--- src/rtl/karatsuba_seq_ctrl_if.sv ---
// rtl/karatsuba_seq_ctrl_if.sv - operand/result handshake bundle for karatsuba_seq_ctrl
//
// Signals:
//   in_valid  producer -> block   operand pair X/Y is valid
//   in_ready  block -> producer   block can accept operands
//   X, Y      producer -> block   8-bit unsigned operands
//   out_valid block -> consumer   P holds a finished product
//   out_ready consumer -> block   consumer accepts P
//   P         block -> consumer   16-bit product
// Modports: master = environment side, slave = multiplier side.

interface karatsuba_seq_ctrl_if;
    logic        in_valid;
    logic        in_ready;
    logic [7:0]  X;
    logic [7:0]  Y;
    logic        out_valid;
    logic        out_ready;
    logic [15:0] P;

    modport master (
        output in_valid, X, Y, out_ready,
        input  in_ready, out_valid, P
    );

    modport slave (
        input  in_valid, X, Y, out_ready,
        output in_ready, out_valid, P
    );
endinterface

--- src/rtl/karatsuba_seq_ctrl.sv ---
// rtl/karatsuba_seq_ctrl.sv - sequential 8x8 Karatsuba multiplier sharing one 5x5 multiplier
//
// Ports:
//   clk   in   clock, rising edge
//   rst   in   synchronous active-high reset
//   bus   slave modport of karatsuba_seq_ctrl_if (X/Y in, P out, valid/ready both ways)
//   busy  out  high in every state except IDLE
//   ops   out  count of delivered products, modulo 256
//   err   out  sticky self-check failure (only when KARATSUBA_CHECK_EN is defined)
//
// Optional feature: define KARATSUBA_CHECK_EN to add a behavioural reference
// multiply in COMBINE and the sticky err output.

module karatsuba_seq_ctrl (
    input  logic                 clk,
    input  logic                 rst,
    karatsuba_seq_ctrl_if.slave  bus,
    output logic                 busy,
    output logic [7:0]           ops
`ifdef KARATSUBA_CHECK_EN
    ,
    output logic                 err
`endif
);

    typedef enum logic [2:0] {
        S_IDLE,
        S_MUL_HI,
        S_MUL_LO,
        S_MUL_MID,
        S_COMBINE,
        S_DONE
    } state_t;

    state_t      state_q;
    logic [7:0]  x_q;
    logic [7:0]  y_q;
    logic [7:0]  z2_q;
    logic [7:0]  z0_q;
    logic [9:0]  a_q;
    logic [15:0] p_q;
    logic [7:0]  ops_q;
    logic        in_ready_q;
    logic        out_valid_q;
    logic        busy_q;

    // Shared multiplier operands: zero outside the three multiply passes.
    logic [4:0]  mul_a;
    logic [4:0]  mul_b;
    logic [9:0]  mul_p;

    always_comb begin
        mul_a = '0;
        mul_b = '0;
        case (state_q)
            S_MUL_HI: begin
                mul_a = {1'b0, x_q[7:4]};
                mul_b = {1'b0, y_q[7:4]};
            end
            S_MUL_LO: begin
                mul_a = {1'b0, x_q[3:0]};
                mul_b = {1'b0, y_q[3:0]};
            end
            S_MUL_MID: begin
                mul_a = {1'b0, x_q[7:4]} + {1'b0, x_q[3:0]};
                mul_b = {1'b0, y_q[7:4]} + {1'b0, y_q[3:0]};
            end
            default: ;
        endcase
    end

    assign mul_p = {5'b0, mul_a} * {5'b0, mul_b};

    // M = A - Z2 - Z0 is at most 450 and never negative, so bit 9 is always
    // zero and the recombination below cannot overflow 16 bits.
    logic [9:0]  mid;
    logic [15:0] p_d;

    assign mid = a_q - {2'b0, z2_q} - {2'b0, z0_q};
    assign p_d = {z2_q, 8'h00} + ({6'b0, mid} << 4) + {8'h00, z0_q};

`ifdef KARATSUBA_CHECK_EN
    logic [15:0] ref_p;
    logic        err_q;

    assign ref_p = {8'h00, x_q} * {8'h00, y_q};
    assign err   = err_q;
`endif

    // Handshake outputs are registered alongside the state so they always
    // equal the decode of the current state.
    always_ff @(posedge clk) begin
        if (rst) begin
            state_q     <= S_IDLE;
            x_q         <= '0;
            y_q         <= '0;
            z2_q        <= '0;
            z0_q        <= '0;
            a_q         <= '0;
            p_q         <= '0;
            ops_q       <= '0;
            in_ready_q  <= 1'b1;
            out_valid_q <= 1'b0;
            busy_q      <= 1'b0;
`ifdef KARATSUBA_CHECK_EN
            err_q       <= 1'b0;
`endif
        end else begin
            case (state_q)
                S_IDLE: begin
                    if (bus.in_valid) begin
                        x_q        <= bus.X;
                        y_q        <= bus.Y;
                        state_q    <= S_MUL_HI;
                        in_ready_q <= 1'b0;
                        busy_q     <= 1'b1;
                    end
                end
                S_MUL_HI: begin
                    z2_q    <= mul_p[7:0];
                    state_q <= S_MUL_LO;
                end
                S_MUL_LO: begin
                    z0_q    <= mul_p[7:0];
                    state_q <= S_MUL_MID;
                end
                S_MUL_MID: begin
                    a_q     <= mul_p;
                    state_q <= S_COMBINE;
                end
                S_COMBINE: begin
                    p_q         <= p_d;
                    state_q     <= S_DONE;
                    out_valid_q <= 1'b1;
`ifdef KARATSUBA_CHECK_EN
                    if (p_d != ref_p) begin
                        err_q <= 1'b1;
                    end
`endif
                end
                S_DONE: begin
                    if (bus.out_ready) begin
                        ops_q       <= ops_q + 8'd1;
                        state_q     <= S_IDLE;
                        out_valid_q <= 1'b0;
                        in_ready_q  <= 1'b1;
                        busy_q      <= 1'b0;
                    end
                end
                default: begin
                    state_q     <= S_IDLE;
                    in_ready_q  <= 1'b1;
                    out_valid_q <= 1'b0;
                    busy_q      <= 1'b0;
                end
            endcase
        end
    end

    assign bus.in_ready  = in_ready_q;
    assign bus.out_valid = out_valid_q;
    assign bus.P         = p_q;
    assign busy          = busy_q;
    assign ops           = ops_q;

endmodule

--- src/flat_wrapper.sv ---
// flat-port wrapper written by rule: the top's interface ports become plain ports
module karatsuba_seq_ctrl_flat 
  (clk, rst, busy, ops, bus_in_valid, bus_X, bus_Y, bus_out_ready, bus_in_ready, bus_out_valid, bus_P);
  karatsuba_seq_ctrl_if bus_i ();
  input  logic clk;
  input  logic rst;
  output logic busy;
  output logic [7:0] ops;
  input wire logic [$bits(bus_i.in_valid)-1:0] bus_in_valid;
  input wire logic [$bits(bus_i.X)-1:0] bus_X;
  input wire logic [$bits(bus_i.Y)-1:0] bus_Y;
  input wire logic [$bits(bus_i.out_ready)-1:0] bus_out_ready;
  output wire logic [$bits(bus_i.in_ready)-1:0] bus_in_ready;
  output wire logic [$bits(bus_i.out_valid)-1:0] bus_out_valid;
  output wire logic [$bits(bus_i.P)-1:0] bus_P;
  assign bus_i.in_valid = bus_in_valid;
  assign bus_i.X = bus_X;
  assign bus_i.Y = bus_Y;
  assign bus_i.out_ready = bus_out_ready;
  assign bus_in_ready = bus_i.in_ready;
  assign bus_out_valid = bus_i.out_valid;
  assign bus_P = bus_i.P;
  karatsuba_seq_ctrl u_core (.clk(clk), .rst(rst), .bus(bus_i), .busy(busy), .ops(ops));
endmodule
--- config.mk ---
export PLATFORM = asap7
export DESIGN_NAME = karatsuba_seq_ctrl_flat
export DESIGN_NICKNAME = d
export VERILOG_FILES = /design/src/rtl/karatsuba_seq_ctrl_if.sv /design/src/rtl/karatsuba_seq_ctrl.sv /design/src/flat_wrapper.sv
export SDC_FILE = /design/constraint.sdc
export NUM_CORES = 1
export LEC_CHECK = 0
export ABC_CLOCK_PERIOD_IN_PS = 990
export BUFFER_PORTS_ARGS = -buffer_cell BUFx4_ASAP7_75t_R
export CORE_MARGIN = 1.5
export CORE_UTILIZATION = 61
export CORNER = TC
export CTS_CLUSTER_DIAMETER = 40
export DETAILED_ROUTE_END_ITERATION = 6
export PLACE_DENSITY = 0.83
export REMOVE_ABC_BUFFERS = 1
export SLEW_MARGIN = 20
export SYNTH_ARGS = -nofsm -noshare
export SYNTH_HDL_FRONTEND = slang
export SYNTH_SLANG_ARGS = --single-unit
--- constraint.sdc ---
# times in ps, capacitances in fF
create_clock -name clk -period 990 [get_ports clk]
set_clock_uncertainty 15 [all_clocks]
set_input_delay 198 -clock clk [delete_from_list [all_inputs] [get_ports clk]]
set_output_delay 198 -clock clk [all_outputs]
set_load 2 [all_outputs]
==> results of run 1 <==
## metal layers
layer / vias to the layer above / track usage
M5: 0 / 0.0237
M4: 28 / 0.0233
M2: 2551 / 0.163
M7: - / 0
M1: 1844 / -
M6: 0 / 0
M3: 182 / 0.158
## cell families after synthesis
logic type | after synthesis
buffers and inverters | 115
flip-flops | 72
AND/OR/NAND/NOR | 164
XOR/XNOR | 49
adder cells (fa/ha/maj) | 43
AO/OA/AOI/OAI | 118
## final cells by class
type                       instances  share of cell area
inverter                          88              0.0498
sequential                        72               0.269
timing repair buffer              48              0.0625
clock buffer                      11              0.0200
multi-input combinational        374               0.560
clock inverter                     5             0.00936
tap                               78              0.0292
## final timing paths
kind                                                     start                           to  slack [ps]
worst max-delay path            u_core.state_q[1]$_SDFFE_PP0P_  u_core.z2_q[7]$_SDFFE_PP0P_         189
worst min-delay path                u_core.a_q[9]$_SDFFE_PP0P_   u_core.a_q[9]$_SDFFE_PP0P_          51
worst max register to register  u_core.state_q[1]$_SDFFE_PP0P_  u_core.z2_q[7]$_SDFFE_PP0P_         189
worst min register to register      u_core.a_q[9]$_SDFFE_PP0P_   u_core.a_q[9]$_SDFFE_PP0P_          51
## through the flow
step | setup slack, ps | hold slack (ps) | cell area (um2) | utilization | std cells
final | 189 | 50.6 | 77.9 | 0.692 | 676
after detailed placement | 196 | 50.6 | 75.6 | 0.672 | 660
after global placement | 221 | 50.4 | 75.6 | 0.672 | 660
after CTS | 194 | 50.5 | 77.9 | 0.692 | 676
after global routing | 157 | 53.5 | 77.9 | 0.692 | 676
after floorplan | 224 | 46.6 | 68.5 | - | 534
## report_power, final
| part | internal, mW | switching, mW | total (mW) |
|---|---|---|---|
| Sequential | 0.0990 | 0.0106 | 0.110 |
| Combinational | 0.0830 | 0.0762 | 0.159 |
| Clock | 0.0338 | 0.0357 | 0.0695 |
| Total | 0.216 | 0.123 | 0.338 |
## cells in the final DEF, fill, tap and decap left out, drive strengths merged, types with 20 or more instances in the layout
| master | Yosys | routed |
|---|---|---|
| FA | 29 | 29 |
| NAND2 | 67 | 67 |
| INV | 88 | 92 |
| OA211 | 59 | 59 |
| AND3 | 27 | 27 |
| DFFHQN | 72 | 72 |
| AO21 | 20 | 20 |
| XNOR2 | 34 | 34 |
| AND2 | 23 | 23 |
| BUF | 27 | 59 |
## flip-flops by register name, indices dropped and copies added, names as in the netlist
name	cells
u_core.a_q	10
u_core.ops	8
u_core.x_q	8
u_core.bus.P	16
u_core.z0_q	8
u_core.y_q	8
u_core.z2_q	8
u_core.bus.in_ready	1
u_core.state_q	3
u_core.busy	1
u_core.bus.out_valid	1
==> flow_summary_export.csv, run 1 <==
group,metric,value,unit
logic_synthesis,yosysTopAreaCellShare,0.298,
clock_network,clock_sinks,72,
logic_synthesis,ys_top_cells_by_count,"INVx1, DFFHQNx1, NAND2x1, OA211x2, XNOR2x2",
logic_synthesis,synthArstFlopShare,0,
route,routed_via_density,6.81,
setup_path,critical_path_buf_inv_count,4,
power,ir_worst_vdd,2760,uV
clock_network,clk_path_buf_depth,2,
route,dr_wl_m4,80,um
place,port_buffers,46,
floorplan,ios,47,
setup_path,critPathSlowestCell,"DFFHQNx1",
global_route,grt_pass1_vias,4388,
route,firstDrtPassIters,4,
setup_path,start_kind,"flop",
power,fin_total_pwr,0.338,mW
global_route,grt_pass1_wl,1960,um
clock_network,cts_setup_buffers,0,
clock_network,cts_buffers,9,
sta,setup_tns,0,ps
global_route,grt_max_degree,68,
worst_hold_path,hp-class,"reg -> reg",
route,wl_m3,597,um
logic_synthesis,syn_area_per_cell,0.126,um2
logic_synthesis,ys_warn_count,1,
route,wl_m2,444,um
setup_path,max_stage_delay,99,ps
final_layout,multiInputGateArea,43.6,um2
final_layout,nets,642,
setup_path,worstSetupPathDepth,19,
place,dpl.hpwl,901,um
setup_path,path_max_fanout,19,
setup_path,critPathKind,"reg -> reg",
floorplan,start_util,0.626,
sta,worst_pin_slew,226,ps
logic_synthesis,synth_fa_ha_area_frac,0.110,
logic_synthesis,synth.largest_area_cell,"DFFHQNx1",
final_layout,n_fill_cell,596,
logic_synthesis,syn_area,70.5,um2
route,vias,4605,
status,status,"complete, no violations",
setup_path,critical_path_required,1027,ps
floorplan,rows,39,
floorplan,die-width,13.7,um
sta,setup_viol,0,
logic_synthesis,synth-simple-area-share,0.206,
clock_network,root_buffer,"BUFx4",
clock_network,cts_tree,"done",
final_layout,area.sequential,21.0,um2
logic_synthesis,seq_area_frac_synth,0.298,
clock_network,ctsHtreeMaxLevel,3,
sta,min_period,801,ps
sta,maxSlewHeadroom,0.293,
logic_synthesis,synth_seq_cells,72,
clock_network,cts.reportedPaths.clkPinSlew,26,ps
final_layout,area_growth,10.5,%
sta,rsz0062_at_grt,"no",
place,gp_congestion,0.540,
clock_network,ctsResizeCount,0,
route,highest_layer,"M5",
logic_synthesis,synth.top_cells.by_area,"DFFHQNx1, OA211x2, FAx1, NAND2x1, XNOR2x2",
job,cap_viol_max_count,0,
route,wl_per_cell,1.71,um
setup_path,path_delay_family,"adder cells",
setup_path,r2r_cells,19,
route,routed_wl,1150,um
clock_network,insertion_delay,66,ps
final_layout,insertedDiodeCount,0,
sta,post-route-period-util,0.809,
logic_synthesis,synthXorXnorAreaFrac,0.112,
final_layout,drive_above_1_share,0.405,
setup_path,end_kind,"flop",
route,drc,0,
floorplan,die_y,13.7,um
logic_synthesis,ys_types,33,
global_route,gr-total-overflow,0,
global_route,grtUsageTotal,0.0758,
worst_hold_path,whs_path_depth,1,
logic_synthesis,synth_ff_type,"DFFHQNx1",
power,powerDensity,4340,nW/um2
sta,hold_violations,0,
route,drtIter0Drc,147,
floorplan,core_area,113,um2
clock_network,cts_hold_buffers,0,
sta,clock.fmax,1250,MHz
floorplan,fp.dieArea,189,um2
logic_synthesis,synthCells,561,
sta,drv_slew,0,
power,leakage,74.8,nW
setup_path,arrival,838,ps
logic_synthesis,synth_compound_area_frac,0.191,
logic_synthesis,yosysMostFrequentCell,"INVx1",
logic_synthesis,synth_comb_area_leader,"simple AND/OR/NAND/NOR gates",
setup_path,crit_chain,"INVx1 > NAND2x1 > OAI22x1 > AND2x2 > AND2x2 > FAx1 > INVx1 > FAx1 > INVx1 > FAx1 > INVx1 > FAx1 > OA21x2 > OA21x2 > OA22x2 > XNOR2x2 > XNOR2x2 > NAND2x1 > OA211x2",
route,final_antenna_net_count,0,
Note: power is estimated with default switching activity, not from simulation.
==> run 2, diff against run 1 <==
--- a/config.mk
+++ b/config.mk
@@ -5,7 +5,7 @@
 export SDC_FILE = /design/constraint.sdc
 export NUM_CORES = 1
 export LEC_CHECK = 0
-export ABC_CLOCK_PERIOD_IN_PS = 990
+export ABC_CLOCK_PERIOD_IN_PS = 780
 export BUFFER_PORTS_ARGS = -buffer_cell BUFx4_ASAP7_75t_R
 export CORE_MARGIN = 1.5
 export CORE_UTILIZATION = 61
==> constraint.sdc (replaced) <==
# times in ps, capacitances in fF
create_clock -name clk -period 780 [get_ports clk]
set_clock_uncertainty 15 [all_clocks]
set_input_delay 156 -clock clk [delete_from_list [all_inputs] [get_ports clk]]
set_output_delay 156 -clock clk [all_outputs]
set_load 2 [all_outputs]
==> flow_summary_export.csv, run 2 (synthesis results as in run 1) <==
group,metric,value,unit
status,status,"complete, no violations",
setup_path,start_kind,"flop",
final_layout,layout_commonest_cell,"INVx1",
sta,clock.fmax,1320,MHz
sta,rsz0062_at_grt,"yes",
clock_network,clk_path_buf_depth,2,
final_layout,area_growth,10.8,%
sta,setup_viol,0,
place,dp_slack,6.14,ps
clock_network,clock_sinks,72,
floorplan,rows,39,
global_route,grt_max_degree,57,
power,ir_worst_vdd,3170,uV
route,firstDrtPassIters,4,
job,cap_viol_max_count,0,
setup_path,path_max_fanout,4,
setup_path,critical_path_required,816,ps
sta,maxSlewHeadroom,0.300,
floorplan,fp.dieArea,189,um2
global_route,grt_pass1_wl,1960,um
clock_network,cts_tree,"done",
sta,hold_violations,0,
floorplan,die_y,13.7,um
final_layout,final_cell_mix,"INVx1, DFFHQNx1, NAND2x1",
clock_network,cts.reportedPaths.clkPinSlew,24,ps
final_layout,drive_above_1_share,0.413,
setup_path,arrival,793,ps
power,pwr-share-seq,0.328,
power,p_int,0.268,mW
clock_network,cts_buffers,9,
power,p_sw_frac,0.358,
floorplan,die-width,13.7,um
power,fin_total_pwr,0.418,mW
floorplan,ios,47,
clock_network,ctsHtreeMaxLevel,3,
power,switching_power,0.150,mW
route,vias,4618,
sta,drv_slew,0,
final_layout,largest_reg_flops,16,
route,wl_per_cell,1.69,um
route,routed_wl,1160,um
final_layout,n_fill_cell,606,
clock_network,insertion_delay,65,ps
setup_path,end_kind,"flop",
global_route,grtUsageTotal,0.0762,
route,routed_via_density,6.75,
power,p_clk_frac,0.181,
setup_path,critPathKind,"reg -> reg",
sta,post-route-period-util,0.971,
final_layout,insertedDiodeCount,0,
power,p_comb_frac,0.491,
floorplan,start_util,0.626,
power,powerDensity,5350,nW/um2
clock_network,root_buffer,"BUFx4",
power,leakage,75.6,nW
place,port_buffers,46,
global_route,grt_pass1_vias,4377,
route,drc,0,
route,drtIter0Drc,120,
final_layout,nets,650,
sta,fin_hold_ws,50.6,ps
place,gp_congestion,0.534,
sta,worst_pin_slew,224,ps
sta,min_period,757,ps
sta,finalWorstSetupSlack,22.5,ps
floorplan,core_area,113,um2
route,final_antenna_net_count,0,
worst_hold_path,hp-class,"reg -> reg",
global_route,gr-total-overflow,0,
place,dpl.hpwl,914,um
run 2: cell types whose count changed in the layout (fill, tap and decap cells not counted), sizes merged:
| cell | previous run | this run |
|---|---|---|
| BUF | 59 | 69 |
| INV | 92 | 91 |
| CKINVDC | 1 | 0 |
run 2: stage by stage:
step | setup TNS [ps] | std cells | utilization | area [um2]
finish | 0 | 684 | 0.693 | 78.1
global route | -26.9 | 684 | 0.693 | 78.1
CTS | 0 | 679 | 0.690 | 77.6
detailed placement | 0 | 663 | 0.674 | 75.9
global placement | 0 | 663 | 0.674 | 75.9
floorplan | 0 | 534 | - | 68.5
run 2: final timing paths:
kind	start	endpoint	slack, ps	cells past startpoint
setup / recovery	u_core.x_q[4]$_SDFFE_PP0P_	u_core.z2_q[7]$_SDFFE_PP0P_	23	22
hold reg to reg	u_core.bus.P[12]$_SDFFE_PP0P_	u_core.bus.P[12]$_SDFFE_PP0P_	51	2
hold / removal	u_core.bus.P[12]$_SDFFE_PP0P_	u_core.bus.P[12]$_SDFFE_PP0P_	51	2
setup reg to reg	u_core.x_q[4]$_SDFFE_PP0P_	u_core.z2_q[7]$_SDFFE_PP0P_	23	22
run 2: power groups by stage:
stage	clock (mW)	combinational, mW	sequential, mW
final	0.0758	0.205	0.137
after detailed placement	0	0.205	0.142
after CTS	0.0768	0.205	0.137
after floorplan	0	0.183	0.142
after global routing	0.0800	0.215	0.138
after global placement	0	0.202	0.142
run 2: area by class of cell:
| cell class | instances | area (um2) | share of cell area |
|---|---|---|---|
| Clock buffer | 13 | 1.47 | 0.0189 |
| Tap cell | 78 | 2.27 | 0.0291 |
| Timing Repair Buffer | 56 | 5.57 | 0.0713 |
| Sequential cell | 72 | 21.0 | 0.269 |
| Inverter | 88 | 3.88 | 0.0497 |
| Multi-Input combinational cell | 374 | 43.6 | 0.559 |
| Clock inverter | 3 | 0.277 | 0.00355 |
run 2: timing repair:
action / in CTS / in global routing
gates resized for setup: 0 / 0
hold buffers: 0 / 0
setup buffers: 0 / 5
setup endpoints to repair: 0 / 9
run 2: worst max-delay path: stages (launching register included):
cell,delay [ps]
DFFHQNx1,67
NOR2x1,22
FAx1,24
INVx1,19
FAx1,51
NAND2x1,16
OA211x2,29
OA21x2,27
AND3x1,32
FAx1,43
INVx1,19
FAx1,45
INVx1,18
FAx1,66
INVx1,19
FAx1,32
OA21x2,35
OA21x2,25
OA22x2,29
XNOR2x2,30
XNOR2x2,40
NAND2x1,14
OA211x2,28
run 2: routing by layer:
metal / track usage / vias to the layer above / wire length (um)
M3: 0.160 / 222 / 607
M5: 0.0243 / 0 / 28
M1: - / 1860 / -
M2: 0.162 / 2510 / 423
M6: 0 / 0 / 0
M4: 0.0243 / 26 / 100
M7: 0 / - / 0
